**src/rtl/avsd_sar_adc_ctrl.sv**
```systemverilog
// ---------------------------------------------------------------------------
// avsd_sar_adc_ctrl
//
// Successive-approximation ADC controller. It tracks the analog input for
// SAMPLE_CYCLES, then resolves one result bit per step, MSB first. Each step
// drives a trial code on DAC_D, waits SETTLE_CYCLES, and then samples the
// comparator for one cycle.
//
// Ports:
//   CLK     system clock; all logic is on the rising edge
//   RST_N   synchronous, active-low reset
//   START   conversion request, sampled only while idle
//   COMP    comparator output, 1 when VIN >= DAC output (already synchronous)
//   DAC_D   trial code to the DAC (0 while idle or tracking)
//   SAMPLE  track/hold control, 1 = track
//   BUSY    high from the first cycle after START until the DONE cycle
//   DONE    one-cycle pulse, DOUT holds the new result
//   DOUT    last completed conversion result
//
// Optional build macro AVSD_SAR_ADC_AVG_EN:
//   Each START runs four conversions back to back. Their results are summed
//   in a WIDTH+2 bit accumulator, and DOUT receives the truncated average
//   (sum >> 2). DONE pulses only once, after the fourth conversion.
// ---------------------------------------------------------------------------
module avsd_sar_adc_ctrl #(
  parameter int WIDTH         = 10,
  parameter int SAMPLE_CYCLES = 4,
  parameter int SETTLE_CYCLES = 2
) (
  input  logic             CLK,
  input  logic             RST_N,
  input  logic             START,
  input  logic             COMP,
  output logic [WIDTH-1:0] DAC_D,
  output logic             SAMPLE,
  output logic             BUSY,
  output logic             DONE,
  output logic [WIDTH-1:0] DOUT
);

  localparam int CNT_MAX = (SAMPLE_CYCLES > SETTLE_CYCLES) ? SAMPLE_CYCLES : SETTLE_CYCLES;
  localparam int CNT_W   = $clog2(CNT_MAX + 1);
  localparam int IDX_W   = $clog2(WIDTH);

  typedef enum logic [2:0] {
    S_IDLE,
    S_TRACK,
    S_SETTLE,
    S_DECIDE,
    S_FINISH
  } state_e;

  state_e             state_q, state_d;
  logic [CNT_W-1:0]   cnt_q, cnt_d;
  logic [IDX_W-1:0]   idx_q, idx_d;
  logic [WIDTH-1:0]   res_q, res_d;
  logic [WIDTH-1:0]   dout_q, dout_d;

  // res_q holds only the bits that have already been decided. The bit under
  // test is OR-ed in here, so a trial code never has a bit below idx_q set.
  logic [WIDTH-1:0]   bit_mask;
  logic [WIDTH-1:0]   trial;
  logic [WIDTH-1:0]   res_kept;

  assign bit_mask = {{(WIDTH-1){1'b0}}, 1'b1} << idx_q;
  assign trial    = res_q | bit_mask;
  assign res_kept = COMP ? trial : res_q;

`ifdef AVSD_SAR_ADC_AVG_EN
  logic [WIDTH+1:0]   acc_q, acc_d;
  logic [1:0]         conv_q, conv_d;
  logic [WIDTH+1:0]   acc_sum;

  assign acc_sum = acc_q + {2'b00, res_kept};
`endif

  // State register
  always_ff @(posedge CLK) begin
    // NOTE: sequential state is assigned with <= so that every flop samples
    // the values from before the edge, regardless of statement order.
    if (!RST_N) begin
      state_q <= S_IDLE;
      cnt_q   <= '0;
      idx_q   <= '0;
      res_q   <= '0;
      dout_q  <= '0;
`ifdef AVSD_SAR_ADC_AVG_EN
      acc_q   <= '0;
      conv_q  <= '0;
`endif
    end else begin
      state_q <= state_d;
      cnt_q   <= cnt_d;
      idx_q   <= idx_d;
      res_q   <= res_d;
      dout_q  <= dout_d;
`ifdef AVSD_SAR_ADC_AVG_EN
      acc_q   <= acc_d;
      conv_q  <= conv_d;
`endif
    end
  end

  // Next-state and datapath
  always_comb begin
    // NOTE: every signal gets its hold value first. Any path through the
    // case statement that leaves it unassigned therefore cannot infer a latch.
    state_d = state_q;
    cnt_d   = cnt_q;
    idx_d   = idx_q;
    res_d   = res_q;
    dout_d  = dout_q;
`ifdef AVSD_SAR_ADC_AVG_EN
    acc_d   = acc_q;
    conv_d  = conv_q;
`endif
    unique case (state_q)
      S_IDLE: begin
        if (START) begin
          state_d = S_TRACK;
          res_d   = '0;
          cnt_d   = CNT_W'(SAMPLE_CYCLES - 1);
        end
      end
      S_TRACK: begin
        if (cnt_q == '0) begin
          state_d = S_SETTLE;
          idx_d   = IDX_W'(WIDTH - 1);
          cnt_d   = CNT_W'(SETTLE_CYCLES - 1);
        end else begin
          cnt_d   = cnt_q - CNT_W'(1);
        end
      end
      S_SETTLE: begin
        if (cnt_q == '0) state_d = S_DECIDE;
        else             cnt_d   = cnt_q - CNT_W'(1);
      end
      S_DECIDE: begin
        res_d = res_kept;
        if (idx_q != '0) begin
          state_d = S_SETTLE;
          idx_d   = idx_q - IDX_W'(1);
          cnt_d   = CNT_W'(SETTLE_CYCLES - 1);
        end else begin
`ifdef AVSD_SAR_ADC_AVG_EN
          if (conv_q == 2'd3) begin
            state_d = S_FINISH;
            dout_d  = acc_sum[WIDTH+1:2];
            acc_d   = '0;
            conv_d  = '0;
          end else begin
            // Go straight back to tracking. Intermediate results are not
            // reported, so no FINISH or IDLE cycle is spent between them.
            state_d = S_TRACK;
            acc_d   = acc_sum;
            conv_d  = conv_q + 2'd1;
            res_d   = '0;
            cnt_d   = CNT_W'(SAMPLE_CYCLES - 1);
          end
`else
          // DOUT is loaded on entry to FINISH, so it is already valid in the
          // cycle where DONE is high.
          state_d = S_FINISH;
          dout_d  = res_kept;
`endif
        end
      end
      S_FINISH: state_d = S_IDLE;
      default:  state_d = S_IDLE;
    endcase
  end

  // Outputs
  always_comb begin
    DAC_D  = '0;
    SAMPLE = 1'b0;
    DONE   = 1'b0;
    BUSY   = (state_q != S_IDLE);
    unique case (state_q)
      S_TRACK:           SAMPLE = 1'b1;
      S_SETTLE, S_DECIDE: DAC_D  = trial;
      S_FINISH:          DONE   = 1'b1;
      default:           ;
    endcase
  end

  assign DOUT = dout_q;

endmodule

```
**config.mk**
```make
export PLATFORM = asap7
export DESIGN_NAME = avsd_sar_adc_ctrl
export DESIGN_NICKNAME = d
export VERILOG_FILES = /design/src/rtl/avsd_sar_adc_ctrl.sv
export SDC_FILE = /design/constraint.sdc
export NUM_CORES = 1
export LEC_CHECK = 0
export ABC_CLOCK_PERIOD_IN_PS = 298
export BUFFER_PORTS_ARGS = -buffer_cell BUFx2_ASAP7_75t_R
export CAP_MARGIN = 40
export CORE_MARGIN = 1.5
export CORE_UTILIZATION = 28
export CORNER = TC
export CTS_CLUSTER_DIAMETER = 15
export DETAILED_ROUTE_END_ITERATION = 12
export PLACE_DENSITY = 0.57
export SYNTH_ARGS = -nofsm -noshare
export SYNTH_HDL_FRONTEND = slang
export SYNTH_SLANG_ARGS = --single-unit
```
**constraint.sdc**
```tcl
# times in ps, capacitances in fF
create_clock -name CLK -period 298 [get_ports CLK]
set_input_delay 44.7 -clock CLK [delete_from_list [all_inputs] [get_ports CLK]]
set_output_delay 44.7 -clock CLK [all_outputs]
set_load 1 [all_outputs]
```
**asap7_excerpts/config.mk**
```make
# Some lines of asap7/config.mk
# A value set with ?= is a default, which the design's own settings replace.
export DONT_USE_CELLS          = *x1p*_ASAP7* *xp*_ASAP7*
export DONT_USE_CELLS          += SDF* ICG*
export IO_PLACER_H             ?= M4
export IO_PLACER_V             ?= M5
export MIN_ROUTING_LAYER       ?= M2
export MIN_CLK_ROUTING_LAYER   ?= M4
export MAX_ROUTING_LAYER       ?= M7
```
**asap7_excerpts/tech.lef**
```lef
# Some lines of asap7/lef/asap7_tech_1x_201209.lef
LAYER M1
  TYPE ROUTING ;
  DIRECTION VERTICAL ;
  PITCH 0.036 ;
  WIDTH 0.018 ;
END M1
LAYER M2
  TYPE ROUTING ;
  DIRECTION HORIZONTAL ;
  WIDTH 0.018 ;
  PITCH 0.045 0.036 ;
END M2
LAYER M3
  TYPE ROUTING ;
  DIRECTION VERTICAL ;
  PITCH 0.036 ;
  WIDTH 0.018 ;
END M3
LAYER M4
  TYPE ROUTING ;
  DIRECTION HORIZONTAL ;
  PITCH 0.048 ;
  WIDTH 0.024 ;
END M4
LAYER M5
  TYPE ROUTING ;
  DIRECTION VERTICAL ;
  PITCH 0.048 ;
  WIDTH 0.024 ;
END M5
LAYER M6
  TYPE ROUTING ;
  DIRECTION HORIZONTAL ;
  PITCH 0.064 ;
  WIDTH 0.032 ;
END M6
LAYER M7
  TYPE ROUTING ;
  DIRECTION VERTICAL ;
  PITCH 0.064 ;
  WIDTH 0.032 ;
  TYPE ROUTING ;
  DIRECTION VERTICAL ;
END M7
# Some lines of asap7/lef/asap7sc7p5t_28_R_1x_220121a.lef
SITE asap7sc7p5t
  CLASS CORE ;
  SIZE 0.054 BY 0.270 ;
END asap7sc7p5t
```
**asap7_excerpts/setRC.tcl**
```tcl
# Some lines of asap7/setRC.tcl
# kohm/um and fF/um, for estimates until the routed wires are extracted.
set_layer_rc -layer M2 -resistance 4.62311E-02 -capacitance 1.84542E-01
set_layer_rc -layer M3 -resistance 3.63251E-02 -capacitance 1.53955E-01
set_layer_rc -layer M4 -resistance 2.03083E-02 -capacitance 1.89434E-01
set_layer_rc -layer M5 -resistance 1.93005E-02 -capacitance 1.71593E-01
set_layer_rc -layer M6 -resistance 1.18619E-02 -capacitance 1.76146E-01
set_layer_rc -layer M7 -resistance 1.25311E-02 -capacitance 1.47030E-01
set_wire_rc -signal -resistance 3.23151E-02 -capacitance 1.73323E-01
set_wire_rc -clock -resistance 5.13971E-02 -capacitance 1.44549E-01
```
**asap7_excerpts/cells.lib**
```liberty
/* Parts of the Liberty data used for synthesis and timing (excerpt, values as in the source). It
   holds, for a selection of cell families, the type with the most instances after synthesis of run
   1. It also covers part of the worst setup path after layout of run 1. Some of that path's arcs
   have their delay table, in full. The other tables are samples, cut to their first index points.
   All files have the units and conditions of the first. Everything else is left out. */
/* asap7/lib/NLDM/asap7sc7p5t_AO_RVT_TT_nldm_211120.lib.gz */
library (asap7sc7p5t_AO_RVT_TT_nldm_211120) {
  delay_model : table_lookup;
  capacitive_load_unit (1,ff);
  leakage_power_unit : "1pW";
  time_unit : "1ps";
  voltage_unit : "1V";
  input_threshold_pct_fall : 50;
  input_threshold_pct_rise : 50;
  nom_temperature : 25;
  nom_voltage : 0.7;
  output_threshold_pct_fall : 50;
  output_threshold_pct_rise : 50;
  slew_lower_threshold_pct_fall : 10;
  slew_lower_threshold_pct_rise : 10;
  slew_upper_threshold_pct_fall : 90;
  slew_upper_threshold_pct_rise : 90;
  operating_conditions (PVT_0P7V_25C) {
    process : 1;
    temperature : 25;
    voltage : 0.7;
  }
  cell (AO21x1_ASAP7_75t_R) {
    area : 0.08748;
    leakage_power () {
      value : 121.333;
    }
    pin (Y) {
      direction : output;
      function : "(A1 * A2) + (B)";
    }
    pin (A1) {
      direction : input;
      capacitance : 0.556025;
    }
    pin (A2) {
      direction : input;
      capacitance : 0.57002;
    }
    pin (B) {
      direction : input;
      capacitance : 0.570737;
    }
  }
}
/* asap7/lib/NLDM/asap7sc7p5t_INVBUF_RVT_TT_nldm_220122.lib.gz */
library (asap7sc7p5t_INVBUF_RVT_TT_nldm_211120) {
  lu_table_template (delay_template_7x7_x1) {
    variable_1 : input_net_transition;
    variable_2 : total_output_net_capacitance;
  }
  cell (BUFx3_ASAP7_75t_R) {
    area : 0.08748;
    pin (Y) {
      direction : output;
      function : "A";
      timing () {
        related_pin : "A";
        timing_sense : positive_unate;
        timing_type : combinational;
        cell_rise (delay_template_7x7_x1) {
          index_1 ("5, 10, 20, 40, 80, 160, 320");
          index_2 ("1.44, 2.88, 5.76, 11.52, 23.04, 46.08, 92.16");
          values ( \
            "15.3359, 17.743, 21.9643, 29.8402, 45.2127, 75.7325, 136.685", \
            "17.108, 19.5031, 23.7218, 31.6066, 46.9681, 77.5072, 138.462", \
            "20.3993, 22.7706, 26.961, 34.7612, 50.1283, 80.6707, 141.619", \
            "25.6271, 28.069, 32.3295, 40.228, 55.5787, 85.9752, 146.954", \
            "32.6833, 35.2581, 39.5581, 47.4627, 62.842, 93.3083, 154.336", \
            "41.9449, 44.8229, 49.3642, 57.2867, 72.6131, 103.187, 164.469", \
            "53.6869, 56.99, 62.0785, 70.2437, 85.4655, 115.86, 176.886" \
          );
        }
      }
    }
    pin (A) {
      direction : input;
      capacitance : 0.62959;
    }
  }
  cell (INVx1_ASAP7_75t_R) {
    area : 0.04374;
    leakage_power () {
      value : 51.1588;
    }
    pin (Y) {
      direction : output;
      function : "!A";
    }
    pin (A) {
      direction : input;
      capacitance : 0.619928;
    }
  }
}
/* asap7/lib/NLDM/asap7sc7p5t_OA_RVT_TT_nldm_211120.lib.gz */
library (asap7sc7p5t_OA_RVT_TT_nldm_211120) {
  cell (OA211x2_ASAP7_75t_R) {
    area : 0.11664;
    leakage_power () {
      value : 158.446;
    }
    pin (Y) {
      direction : output;
      function : "(A1 * B * C) + (A2 * B * C)";
    }
    pin (A1) {
      direction : input;
      capacitance : 0.488092;
    }
    pin (A2) {
      direction : input;
      capacitance : 0.516908;
    }
    pin (B) {
      direction : input;
      capacitance : 0.393812;
    }
    pin (C) {
      direction : input;
      capacitance : 0.404454;
    }
  }
}
/* asap7/lib/NLDM/asap7sc7p5t_SEQ_RVT_TT_nldm_220123.lib */
library (asap7sc7p5t_SEQ_RVT_TT_nldm_220123) {
  power_lut_template (passive_power_template_7x1) {
    variable_1 : input_transition_time;
  }
  cell (DFFHQNx1_ASAP7_75t_R) {
    area : 0.2916;
    leakage_power () {
      value : 229.737;
    }
    pin (QN) {
      direction : output;
      function : "IQN";
    }
    pin (CLK) {
      direction : input;
      capacitance : 0.474736;
      internal_power () {
        when : "(!D * !QN)";
        fall_power (passive_power_template_7x1) {
          index_1 ("5, 10, 20");
          values ( \
            "0.573837, 0.570405, 0.564506" \
          );
        }
      }
    }
    pin (D) {
      direction : input;
      capacitance : 0.558822;
    }
    ff (IQN,IQNN) {
      clocked_on : "CLK";
      next_state : "!D";
    }
  }
}
/* asap7/lib/NLDM/asap7sc7p5t_SIMPLE_RVT_TT_nldm_211120.lib.gz */
library (asap7sc7p5t_SIMPLE_RVT_TT_nldm_211120) {
  lu_table_template (delay_template_7x7_x1) {
    variable_1 : input_net_transition;
    variable_2 : total_output_net_capacitance;
  }
  cell (AND4x1_ASAP7_75t_R) {
    area : 0.10206;
    pin (Y) {
      direction : output;
      function : "(A * B * C * D)";
      timing () {
        related_pin : "C";
        timing_sense : positive_unate;
        timing_type : combinational;
        cell_rise (delay_template_7x7_x1) {
          index_1 ("5, 10, 20, 40, 80, 160, 320");
          index_2 ("0.72, 1.44, 2.88, 5.76, 11.52, 23.04, 46.08");
          values ( \
            "29.1227, 33.2844, 40.2622, 52.5366, 75.6765, 121.208, 212.035", \
            "30.149, 34.2981, 41.2794, 53.57, 76.6978, 122.235, 213.059", \
            "31.9729, 36.1195, 43.0939, 55.3747, 78.5189, 124.06, 214.892", \
            "35.315, 39.5005, 46.5106, 58.8373, 81.9957, 127.555, 218.387", \
            "40.4174, 44.717, 51.9098, 64.4859, 87.8195, 133.384, 224.23", \
            "48.2409, 52.7504, 60.1525, 72.8485, 96.2897, 142.225, 233.187", \
            "58.9637, 63.9087, 71.7475, 84.7409, 108.339, 154.215, 245.122" \
          );
        }
      }
    }
    pin (A) {
      direction : input;
      capacitance : 0.59462;
    }
    pin (B) {
      direction : input;
      capacitance : 0.552521;
    }
    pin (C) {
      direction : input;
      capacitance : 0.549304;
    }
    pin (D) {
      direction : input;
      capacitance : 0.567779;
    }
  }
  cell (NOR2x1_ASAP7_75t_R) {
    area : 0.08748;
    leakage_power () {
      value : 82.0628;
    }
    pin (Y) {
      direction : output;
      function : "(!A * !B)";
    }
    pin (A) {
      direction : input;
      capacitance : 1.00136;
    }
    pin (B) {
      direction : input;
      capacitance : 1.01718;
    }
  }
  cell (NOR3x2_ASAP7_75t_R) {
    area : 0.2916;
    pin (Y) {
      direction : output;
      function : "(!A * !B * !C)";
      timing () {
        related_pin : "B";
        timing_sense : negative_unate;
        timing_type : combinational;
        cell_fall (delay_template_7x7_x1) {
          index_1 ("5, 10, 20, 40, 80, 160, 320");
          index_2 ("1.44, 2.88, 5.76, 11.52, 23.04, 46.08, 92.16");
          values ( \
            "10.6934, 13.2169, 18.0831, 27.6316, 46.542, 84.2516, 159.557", \
            "12.3146, 14.8671, 19.7299, 29.3453, 48.2533, 85.8795, 161.213", \
            "15.594, 18.2347, 23.1559, 32.7331, 51.7101, 89.3032, 164.609", \
            "20.7118, 24.1255, 30.0652, 39.98, 58.4802, 96.2762, 171.689", \
            "27.6613, 32.4881, 40.3157, 53.0198, 73.2638, 111.068, 186.024", \
            "37.7985, 44.1022, 54.3031, 71.8935, 98.6224, 140.036, 214.932", \
            "52.3274, 60.7868, 74.9478, 98.3399, 134.583, 189.674, 274.251" \
          );
        }
      }
    }
    pin (A) {
      direction : input;
      capacitance : 2.66285;
    }
    pin (B) {
      direction : input;
      capacitance : 2.60414;
    }
    pin (C) {
      direction : input;
      capacitance : 2.40228;
    }
  }
}
```
* After elaboration in Yosys (flattened, before gate mapping) *
Cells that the tools add are included.

word-level totals
  flip-flop bits (word level) = 30
  latch bits = 0
  memory bits (writable) = 0
  ROM bits = 0
  bits of input ports = 4
  word-level logic and storage cells = 51
  memories kept = 0

operators by class
  add/sub/neg operators = 2
  $mul = 0
  div/mod/pow operators = 0
  order comparisons = 0
  eq/ne operators = 9
  shift-type cells = 1
  multiplexer cells = 19
  bitwise logic cells = 2
  reduce and logical (&&, ||, !) cells = 13

operators by type and width
  operator                count
  $mux W10                3
  $mux W3                 8
  $pmux W3 S4             2
  $pmux W10 S2            1
  $ne A2 B2 Y1 const B    5
  $or A10 B10 Y10         1
  $shl A1 B4 Y10 const A  1
  $mux W4                 2
  $pmux W4 S2             1
  $reduce_bool A4 Y1      2
  $eq A3 B2 Y1 const B    2
  $logic_not A3 Y1        2
  $reduce_and A3 Y1       2
  $reduce_and A2 Y1       2
  $reduce_and A4 Y1       1
  $reduce_bool A2 Y1      2
  $sub A4 B1 Y4 const B   1
  $eq A3 B1 Y1 const B    1
  $eq A3 B3 Y1 const B    1
  $reduce_bool A3 Y1      1
  $sub A3 B1 Y3 const B   1
  $mux W1                 2
  $reduce_or A2 Y1        1
  $not A1 Y1              1

* Depth between registers and ports, before layout *
Gate-level depths: netlist of run 1.

  depth after elaboration = 4
  depth in mapped cells = 7
  gate-level depth less buffers = 5

* Worst setup path before layout of run 1 *
Ideal clock, no wire load.

  kind = register to register
  start = register idx_q[3]
  end = register idx_q[1]
  library setup time = 21.3 ps
  data arrival time = 219.5 ps
  data required time = 276.7 ps
  path slack = 57.2 ps
  cell stages (with the launch flop) = 7
  path buffers = 1
  cell sequence = DFFHQNx1 AND4x1 AO21x1 BUFx6f NOR3x2 OA211x2 AOI211x1

between the ends
  longest elaborated chain between the ends = 3

RTL lines
  what                         RTL line  source
  from (decl)                  55        logic [IDX_W-1:0] idx_q, idx_d;
  from (signal assigned)       94        idx_q <= idx_d;
  $reduce_bool A4 Y1           140       if (idx_q != '0) begin
  $ne A2 B2 Y1 (no line)       -
  $reduce_and A3 Y1 (no line)  -

Every way passes these cells.
A chain may end at the register's enable or synchronous reset.

* Final worst setup path of run 1 *
  start = register idx_q[0]
  end = register idx_q[1]

between the ends
  longest elaborated chain between the ends = 3

RTL lines
  what                                                 RTL line
  $sub A4 B1 Y4 or $reduce_bool A4 Y1 (tied branches)  142, 140
  $mux W4 or $ne A2 B2 Y1 (tied branches)              -
  $pmux W4 S2 or $reduce_and A3 Y1 (tied branches)     -

Several ways; a longest one is shown, not always the timed one. The select of a mux whose other input is x is not followed.

* The excerpt's cells in the synthesized netlist of run 1 *
instances and area
  cell type                      count  area (um^2)
  DFFHQNx1                       30     8.748
  OA211x2                        25     2.916
  INVx1                          24     1.050
  NOR2x1                         21     1.837
  AO21x1                         14     1.225
  NOR3x2                         2      0.583
  BUFx3                          2      0.175
  AND4x1                         1      0.102
  types not in the excerpt (22)  78     8.194
  total                          197    24.830

* Worst setup path after layout of run 1, arc by arc *
Loads are pin plus wire capacitance. Wire resistance can move a delay away from a plain table lookup.

launch
  kind = register to register
  launch clock arrival = 50.5 ps

arc by arc
  cell type  timing arc  transitions   wire delay to the input (ps)  slew at the input (ps)  load capacitance (fF)  cell delay (ps)
  DFFHQNx1   CLK -> QN   rise -> rise  0.0                           29.1                    4.69                   75.3
  BUFx3      A -> Y      rise -> rise  0.4                           54.1                    2.40                   29.7
  AND4x1     C -> Y      rise -> rise  0.2                           12.9                    1.80                   36.5
  AO21x1     A1 -> Y     rise -> rise  0.1                           24.6                    7.22                   47.0
  NOR3x2     B -> Y      rise -> fall  0.7                           69.7                    2.46                   29.0
  OA211x2    C -> Y      fall -> fall  0.2                           27.7                    1.00                   43.8
  AOI211x1   B -> Y      fall -> rise  0.1                           13.8                    0.74                   15.2

at the end point
  data arrival time = 328.8 ps
  data required time = 337.7 ps
  path slack = 8.9 ps

==> results of run 1 <==
layer usage:
metal	part of all wire [%]	global-route usage, %	vias to the layer above
M1	-	-	731
M2	42	9.25	892
M3	46	7.15	83
M4	8.5	1.78	19
M5	2.9	1.29	0
M6	0	0	0
M7	0	0	-
cell type report:
class / instances / area [µm²] / share of cell area [%]
clock buffer: 7 / 0.773 / 2.64
clock inverter: 1 / 0.0729 / 0.249
inverter: 25 / 1.12 / 3.84
multi-input combinational: 129 / 13.9 / 47.3
sequential: 30 / 8.78 / 30.0
tap: 68 / 1.98 / 6.78
timing repair buffer: 35 / 2.68 / 9.17
worst paths after layout:
check	startpoint	slack, ps	endpoint
max	idx_q[0]	9	idx_q[1]
min	RST_N	43	state_q[2]
max reg2reg	idx_q[0]	9	idx_q[1]
min reg2reg	res_q[0]	73	res_q[0]
power by group:
part           switching [W]  total [W]  internal (W)
Combinational       0.000120   0.000226      0.000107
Sequential         0.0000152   0.000163      0.000148
Clock              0.0000434  0.0000898     0.0000464
Total               0.000178   0.000479      0.000301
metrics by stage:
stage	setup slack [ps]	hold WS, ps	instance area (µm²)
4_1_cts	1.93	42.6	29.0
3_3_place_gp	37.2	70.8	27.9
2_1_floorplan	57.2	68.7	24.8
6_report	8.88	43.5	29.3
5_1_grt	0.351	45.3	29.3
3_5_place_dp	33.5	73.5	27.9
cell families (layout without fill, tap and decap cells):
group | count (synthesis) | after routing | synth area share, %
compound gates | 69 | 69 | 30.5
xor+xnor | 2 | 2 | 1.29
buf+inv | 38 | 68 | 9.69
flops | 30 | 30 | 35.2
simple gates | 58 | 58 | 23.3
layout by cell type, fill, tap and decap left out:
cell and n:
DFFHQNx2 2, OR2x4 1, AND4x1 1, BUFx10 2, OA21x2 11, XOR2x2 1, AND2x2 4, INVx3 1
OR4x1 4, OR3x1 6, OA211x2 25, OR2x6 1, OAI21x1 12, NAND2x1 7, OA22x2 1, NAND2x2 3
AO32x1 1, INVx1 23, AO21x1 14, DFFHQNx1 28, INVx2 2, BUFx3 9, XNOR2x2 1, OR2x2 1
NOR3x2 2, NOR2x1 21, AND3x1 6, AOI21x1 4, BUFx2 31, AOI211x1 1, AND3x4 1
flip-flops by register name, indices dropped and copies added, names as in the netlist:
register  cells
DOUT         10
state_q       3
cnt_q         3
res_q        10
idx_q         4
worst max-delay path, stage by stage (launching register included):
cell	delay, ps
DFFHQNx1	75
BUFx3	30
AND4x1	37
AO21x1	47
NOR3x2	29
OA211x2	44
AOI211x1	15
repair_timing:
item                                   in CTS  in global routing
cloned                                      0                  0
setup buffers                               2                  1
pin swaps                                   0                  0
gates resized for setup                     3                  3
setup endpoints to repair                   9                  9
endpoints found under the hold margin       0                  0
==> flow_summary.json, run 1 <==
{
  "cts.sink_count": 30,
  "utilization_pct": 33.9,
  "layout.nets": 230,
  "cp.arrival_ps": 329,
  "firstDrtPassIters": 4,
  "antenna_cells": 0,
  "worstPathMaxFanout": 7,
  "cts.htree.levels": 2,
  "hold_path.class": "primary input to flop",
  "fin_cells": 295,
  "track_usage_pct": 3.97,
  "die_area_um2": 154,
  "cp-start-kind": "flop",
  "grt_pass1_vias": 1652,
  "wl_per_cell_um": 1.63,
  "overflow": 0,
  "clock_tree.root_cell": "BUFx2",
  "ys_warn_count": 1,
  "ir_worst_vdd_mv": 2.60,
  "drc_errors": 0,
  "fillerInstances": 425,
  "path_class": "flop to flop",
  "place_hpwl_um": 366,
  "die_y_um": 12.4,
  "place_congestion": 0.511,
  "timing.fmax_ghz": 3.46,
  "setup_viol": 0,
  "yosysMostFrequentCell": "DFFHQNx1",
  "wl_m2_um": 203,
  "fin_crit_ps": 289,
  "status": "finished clean",
  "synth-main-ff-cell": "DFFHQNx1",
  "viasPerCell": 5.85,
  "tightest_slew_ps": 89.5,
  "slew_viol_final": 0,
  "power_density_nw_per_um2": 16400,
  "async_flop_share_pct": 0,
  "r2r_cells": 6,
  "syn-instance-count": 197,
  "yosysTopAreaCell": "DFFHQNx1",
  "totalWireLength_um": 481,
  "start_util_pct": 28.8,
  "max_slew_margin_pct": 72.0,
  "synth_fp_nets": 201,
  "clockBufferDepth": 2,
  "leakagePower_nw": 28.4,
  "syn_area_per_cell_um2": 0.126,
  "m4_length_um": 41,
  "cts_buffers": 5,
  "synth_cell_type_count": 30,
  "clock_latency_ps": 52,
  "cap_viol_max_count": 0,
  "yosysSeqAreaShare_pct": 35.2,
  "wl_m3_um": 221,
  "area_growth_syn_to_layout_pct": 17.8,
  "finalPower_w": 0.000479,
  "placedCellCount": 284,
  "drt_iter0_drc": 26,
  "synth-seq-cells": 30,
  "cts_hold_buf": 0,
  "port_buffers": 26,
  "num_rows": 34,
  "io_pins": 27,
  "grt_max_degree": 30,
  "path_clk_slew_ps": 29,
  "synth_area_leaders": "DFFHQNx1 35%, OA211x2 12%, NOR2x1 7.4%",
  "period_share_pct": 97.0,
  "fin_setup_tns_ps": 0,
  "skew_ps": 5.48,
  "cp_data_required_time_ps": 338,
  "grt_pass1_wl_um": 779,
  "fp.coreArea_um2": 86.3,
  "synth_common_cells": "30 x DFFHQNx1, 25 x OA211x2, 24 x INVx1",
  "worstSetupEndpointType": "flop",
  "die_w_um": 12.4,
  "final_hold_viol_count": 0,
  "num_vias": 1725,
  "yosys.area.top_type_share_pct": 35.2,
  "rsz0062_at_grt": "false",
  "antenna_left": 0,
  "cts_tree": "done",
  "synthesis.area_um2": 24.8,
  "whs_path_depth": 2,
  "layout-drive-gt1-share_pct": 43.6
}
(Power assumes the default switching activity.)
==> run 2, diff against run 1 <==
--- a/config.mk
+++ b/config.mk
@@ -5,7 +5,8 @@
 export SDC_FILE = /design/constraint.sdc
 export NUM_CORES = 1
 export LEC_CHECK = 0
-export ABC_CLOCK_PERIOD_IN_PS = 298
+export ABC_AREA = 1
+export ABC_CLOCK_PERIOD_IN_PS = 328
 export BUFFER_PORTS_ARGS = -buffer_cell BUFx2_ASAP7_75t_R
 export CAP_MARGIN = 40
 export CORE_MARGIN = 1.5
@@ -13,7 +14,7 @@
 export CORNER = TC
 export CTS_CLUSTER_DIAMETER = 15
 export DETAILED_ROUTE_END_ITERATION = 12
-export PLACE_DENSITY = 0.57
+export PLACE_DENSITY = 0.56
 export SYNTH_ARGS = -nofsm -noshare
 export SYNTH_HDL_FRONTEND = slang
 export SYNTH_SLANG_ARGS = --single-unit
==> constraint.sdc (replaced) <==
# times in ps, capacitances in fF
create_clock -name CLK -period 328 [get_ports CLK]
set_input_delay 49.2 -clock CLK [delete_from_list [all_inputs] [get_ports CLK]]
set_output_delay 49.2 -clock CLK [all_outputs]
set_load 1 [all_outputs]
==> run 2 against run 1 <==
Effect of this change: clock power down 12%; largest power group is now registers; sequential cell count unchanged; first-iteration DRC count down 19%; global-route usage grew 0.051 points; hold slack worse by 12 ps; register-to-register slack better by 50 ps; clock-buffer cell count unchanged; synthesized cell count is 7.6% higher; critical endpoint is now DAC_D[4].
==> flow_summary.json, run 2 <==
{
  "grt_pass1_vias": 1737,
  "period_share_pct": 95.0,
  "hold_start": "RST_N",
  "ff2ff_setup_slack_ps": 59,
  "placedCellCount": 307,
  "drt_iter0_drc": 21,
  "clock_latency_ps": 51,
  "r2r_cells": 6,
  "synthXorXnorAreaFrac_pct": 1.76,
  "cts_hold_buf": 0,
  "fin_crit_ps": 311,
  "synth_common_cells": "30 x DFFHQNx1, 24 x AOI21x1, 22 x INVx1",
  "yosysSeqAreaShare_pct": 32.0,
  "firstDrtPassIters": 2,
  "crit-reg2reg-launch": "state_q[1]",
  "postCtsSetupBuffers": 0,
  "tightest_slew_ps": 92.3,
  "grt_max_degree": 21,
  "layout-drive-gt1-share_pct": 36.0,
  "synthesis.area_um2": 27.3,
  "fin_setup_tns_ps": 0,
  "synth-main-ff-cell": "DFFHQNx1",
  "cap_viol_max_count": 0,
  "whs_path_depth": 2,
  "cts.sink_count": 30,
  "layout_common_cells": "31 x BUFx2, 30 x DFFHQNx1, 24 x AOI21x1",
  "min_to": "res_q[5]",
  "die_w_um": 12.9,
  "area_growth_syn_to_layout_pct": 16.5,
  "r2r_end": "DOUT[6]",
  "wl_per_cell_um": 1.66,
  "drc_errors": 0,
  "fillerInstances": 476,
  "worstSetupEndpointType": "output pin",
  "yosysTopAreaCell": "DFFHQNx1",
  "yosys.area_share.simple_pct": 29.1,
  "antenna_left": 0,
  "synth-seq-cells": 30,
  "cts_tree": "done",
  "viasPerCell": 5.75,
  "port_buffers": 26,
  "final_hold_viol_count": 0,
  "die_y_um": 12.9,
  "synth_area_leaders": "DFFHQNx1 32%, AOI21x1 10%, OA21x2 7.5%",
  "synthAdderAreaFrac_pct": 0,
  "rsz0062_at_grt": "false",
  "overflow": 0,
  "start_util_pct": 28.6,
  "worstPathMaxFanout": 12,
  "cp_data_required_time_ps": 279,
  "synth_compound_area_share_pct": 29.7,
  "layout_commonest_cell": "BUFx2",
  "hold_path.class": "primary input to flop",
  "cts.htree.levels": 2,
  "place_hpwl_um": 405,
  "status": "finished clean",
  "clock_tree.root_cell": "BUFx2",
  "cts_buffers": 5,
  "yosysMostFrequentCell": "DFFHQNx1",
  "setup_viol": 0,
  "path_class": "flop to output pin",
  "synth_fp_nets": 216,
  "grt_pass1_wl_um": 851,
  "track_usage_pct": 4.02,
  "synth_cell_type_count": 27,
  "syn-instance-count": 212,
  "die_area_um2": 166,
  "fp.coreArea_um2": 95.5,
  "totalWireLength_um": 520,
  "leakagePower_nw": 28.3,
  "slew_viol_final": 0,
  "fin_cells": 314,
  "num_rows": 36,
  "cp.arrival_ps": 262,
  "path_clk_slew_ps": 30,
  "layout.nets": 246,
  "cp-start-kind": "flop",
  "async_flop_share_pct": 0,
  "max_slew_margin_pct": 71.2,
  "syn_area_per_cell_um2": 0.129,
  "num_vias": 1804,
  "clockBufferDepth": 2,
  "power_density_nw_per_um2": 10400,
  "antenna_cells": 0,
  "timing.fmax_ghz": 3.21,
  "place_congestion": 0.518,
  "ys_warn_count": 1,
  "ir_worst_vdd_mv": 2.85,
  "io_pins": 27,
  "synth_comb_area_leader": "compound AO/OA/AOI/OAI gates",
  "yosys.area.top_type_share_pct": 32.0,
  "skew_ps": 4.12
}
==> run 2: cell count changes after synthesis, moves of 4 or more <==
| cell | delta |
|---|---|
| NAND3x1 | +4 |
| OR3x1 | -5 |
| AOI21x1 | +20 |
| NOR2x1 | -5 |
| NAND2x2 | +6 |
| NOR3x1 | +6 |
| NAND2x1 | +7 |
| OR4x1 | -4 |
| OA211x2 | -25 |
| NOR2x2 | +5 |
| OA21x2 | +9 |
==> run 2: worst max-delay path: stages (launching register included) <==
cell	delay, ps
DFFHQNx1	82
INVx4	30
NAND2x2	43
NOR2x1	25
BUFx2	25
==> run 2: per-layer routing <==
layer | vias up | GRT usage [%] | routed length, µm
M7 | - | 0 | 0
M6 | 0 | 0 | 0
M5 | 0 | 1.26 | 16
M4 | 18 | 1.49 | 25
M3 | 62 | 7.56 | 234
M2 | 969 | 9.27 | 243
M1 | 755 | - | -
==> run 2: logic make-up (layout without fill, tap and decap cells) <==
family                    after synthesis  after routing
DFF                                    30             30
buffers and inverters                  35             65
xor gates and xnor gates                3              3
and+or+nand+nor                        69             69
AOI/OAI and AO/OA                      75             75
==> run 2: cell type report <==
cell class | count | area (µm²) | share of cell area (%)
Timing Repair Buffer | 30 | 2.25 | 7.05
Tap cell | 72 | 2.10 | 6.59
Inverter | 28 | 1.39 | 4.35
Sequential cell | 30 | 8.75 | 27.5
Multi-Input combinational cell | 147 | 16.6 | 52.1
Clock buffer | 7 | 0.773 | 2.43
==> run 2: repair_timing <==
item	4_1_cts	5_1_grt
endpoints found under the setup margin	10	0
gates resized for setup	1	0
hold endpoints to repair	0	0
==> run 2: worst max path at each step <==
stage / endpoint / slack, ps / cells past startpoint / from
after global placement: DAC_D[4] / 46 / 4 / state_q[1]
after floorplan: DAC_D[1] / 93 / 4 / state_q[1]
after detailed placement: DAC_D[4] / 42 / 4 / state_q[1]
after global routing: DAC_D[4] / 4 / 4 / state_q[1]
final: DAC_D[4] / 17 / 4 / state_q[1]
after CTS: DAC_D[9] / 16 / 6 / idx_q[0]
==> run 2: per-stage QoR <==
step	setup WS [ps]	hold slack [ps]	utilization (%)	instance area (µm²)	power, W
after floorplan	93.5	64.5	-	27.3	0.000242
after global placement	45.5	66.4	32.5	31.0	0.000258
after detailed placement	41.9	67.0	32.5	31.0	0.000258
after CTS	15.7	30.4	33.3	31.8	0.000334
after global routing	4.06	30.5	33.3	31.8	0.000344
final	16.6	31.1	33.3	31.8	0.000330
==> run 2: where the power goes <==
group / switching, W / internal (W) / total, W
Sequential: 0.0000106 / 0.000120 / 0.000131
Combinational: 0.0000770 / 0.0000438 / 0.000121
Clock: 0.0000377 / 0.0000410 / 0.0000787
Total: 0.000125 / 0.000205 / 0.000330
==> run 3, diff against run 2 <==
--- a/config.mk
+++ b/config.mk
@@ -5,16 +5,16 @@
 export SDC_FILE = /design/constraint.sdc
 export NUM_CORES = 1
 export LEC_CHECK = 0
-export ABC_AREA = 1
 export ABC_CLOCK_PERIOD_IN_PS = 328
 export BUFFER_PORTS_ARGS = -buffer_cell BUFx2_ASAP7_75t_R
 export CAP_MARGIN = 40
 export CORE_MARGIN = 1.5
 export CORE_UTILIZATION = 28
 export CORNER = TC
+export CTS_BUF_LIST = BUFx2_ASAP7_75t_R BUFx4_ASAP7_75t_R BUFx8_ASAP7_75t_R
 export CTS_CLUSTER_DIAMETER = 15
 export DETAILED_ROUTE_END_ITERATION = 12
-export PLACE_DENSITY = 0.56
+export PLACE_DENSITY = 0.57
 export SYNTH_ARGS = -nofsm -noshare
 export SYNTH_HDL_FRONTEND = slang
 export SYNTH_SLANG_ARGS = --single-unit
==> run 3 against run 2 <==
Effect of this change: clock skew up 0.51 ps; clock-buffer cell count shrank 2; core utilization is 0.19 points lower; register-to-register slack lost 9 ps; via count down 1.5%; cell count fell by 6.7%; worst setup slack worse by 2.0 ps.
==> flow_summary.json, run 3 (synthesized netlist as in run 1, its figures left out) <==
{
  "status": "finished clean",
  "fillerInstances": 429,
  "layout_common_cells": "31 x BUFx2, 29 x DFFHQNx1, 25 x OA211x2",
  "tightest_slew_ps": 92.6,
  "wl_m3_um": 217,
  "m4_length_um": 48,
  "placedCellCount": 282,
  "antenna_left": 0,
  "num_rows": 34,
  "grt_pass1_vias": 1570,
  "final_hold_viol_count": 0,
  "antenna_cells": 0,
  "hold_path.class": "primary input to flop",
  "cts_tree": "done",
  "totalWireLength_um": 487,
  "area_growth_syn_to_layout_pct": 15.1,
  "utilization_pct": 33.1,
  "power_density_nw_per_um2": 14300,
  "grt_max_degree": 30,
  "wl_m2_um": 204,
  "period_share_pct": 95.6,
  "cap_viol_max_count": 0,
  "firstDrtPassIters": 2,
  "fin_crit_ps": 313,
  "cp-start-kind": "flop",
  "grt_pass1_wl_um": 780,
  "layout-drive-gt1-share_pct": 41.3,
  "place_congestion": 0.507,
  "clockBufferDepth": 2,
  "die_w_um": 12.4,
  "num_vias": 1777,
  "worstPathMaxFanout": 10,
  "cts_buffers": 5,
  "cts_hold_buf": 0,
  "clock_tree.root_cell": "BUFx2",
  "path_clk_slew_ps": 30,
  "layout_commonest_cell": "BUFx2",
  "slew_viol_final": 0,
  "hold_start": "RST_N",
  "cp.arrival_ps": 264,
  "wl_per_cell_um": 1.66,
  "place_hpwl_um": 365,
  "drc_errors": 0,
  "port_buffers": 26,
  "clock_latency_ps": 52,
  "crit_start": "state_q[2]",
  "fin_setup_tns_ps": 0,
  "whs_ps": 47.7,
  "path_class": "flop to output pin",
  "overflow": 0,
  "die_y_um": 12.4,
  "crit-reg2reg-launch": "idx_q[3]",
  "timing.fmax_ghz": 3.19,
  "fp.coreArea_um2": 86.3,
  "io_pins": 27,
  "die_area_um2": 154,
  "worstSetupEndpointType": "output pin",
  "max_slew_margin_pct": 71.1,
  "skew_ps": 4.63,
  "leakagePower_nw": 27.2,
  "cts.htree.levels": 2,
  "fin_cells": 293,
  "start_util_pct": 28.8,
  "rsz0062_at_grt": "false",
  "track_usage_pct": 3.97,
  "layout.nets": 228,
  "ir_worst_vdd_mv": 2.53,
  "drt_iter0_drc": 33,
  "cp_data_required_time_ps": 279,
  "cts.sink_count": 30,
  "setup_viol": 0,
  "viasPerCell": 6.06
}
-- run 3: cell count changes in the layout (fill, tap and decap cells not counted), sizes merged, moves of 5 or more --
cell,previous run,this run
AOI21,24,4
NAND2,23,10
NAND3,6,0
OA21,20,11
OA211,0,25
OR3,1,6
-- run 3: final cells by class --
cell class	instances	area (µm²)	share of cell area (%)
clock buffers	5	0.365	1.27
clock inverters	3	0.190	0.663
inverters	25	1.11	3.88
multi-input cells	129	13.7	47.8
flip-flops and latches	30	8.76	30.6
well taps	68	1.98	6.94
repair buffers	33	2.51	8.77
-- run 3: repair_timing --
action	CTS	global route
resized for setup	1	0
cloned	0	0
pin swaps	0	0
setup endpoints to repair	9	9
endpoints found under the hold margin	0	0
setup buffers	0	3
-- run 3: worst max-delay path, cell delays in order, from the launching register on --
cell and delay, ps:
DFFHQNx1 90, NAND2x1 42, BUFx3 39, NOR2x1 17
BUFx2 22
-- run 3: metrics by stage --
stage	area (µm²)	total power (W)	setup WS (ps)
5_1_grt	28.6	0.000424	3.00
2_1_floorplan	24.8	0.000334	87.2
3_3_place_gp	27.8	0.000351	55.9
4_1_cts	28.3	0.000406	9.05
6_report	28.6	0.000408	14.6
3_5_place_dp	27.8	0.000351	53.5
-- run 3: routing by layer --
| metal | GRT usage (%) | part of all wire, % |
|---|---|---|
| M2 | 9.52 | 42 |
| M4 | 1.57 | 9.9 |
| M7 | 0 | 0 |
| M6 | 0 | 0 |
| M3 | 7.01 | 45 |
| M5 | 1.40 | 3.3 |
-- run 3: path summary, 6_finish.rpt --
check                to  slack (ps)  cells past startpoint
max            DAC_D[1]          15                      4
min          state_q[1]          48                      2
max reg2reg    idx_q[1]          50                      5
min reg2reg    idx_q[1]          73                      1
-- run 3: power by group --
group,internal [W],total [W],switching (W)
Combinational,0.0000933,0.000198,0.000104
Clock,0.0000183,0.0000586,0.0000402
Sequential,0.000135,0.000152,0.0000170
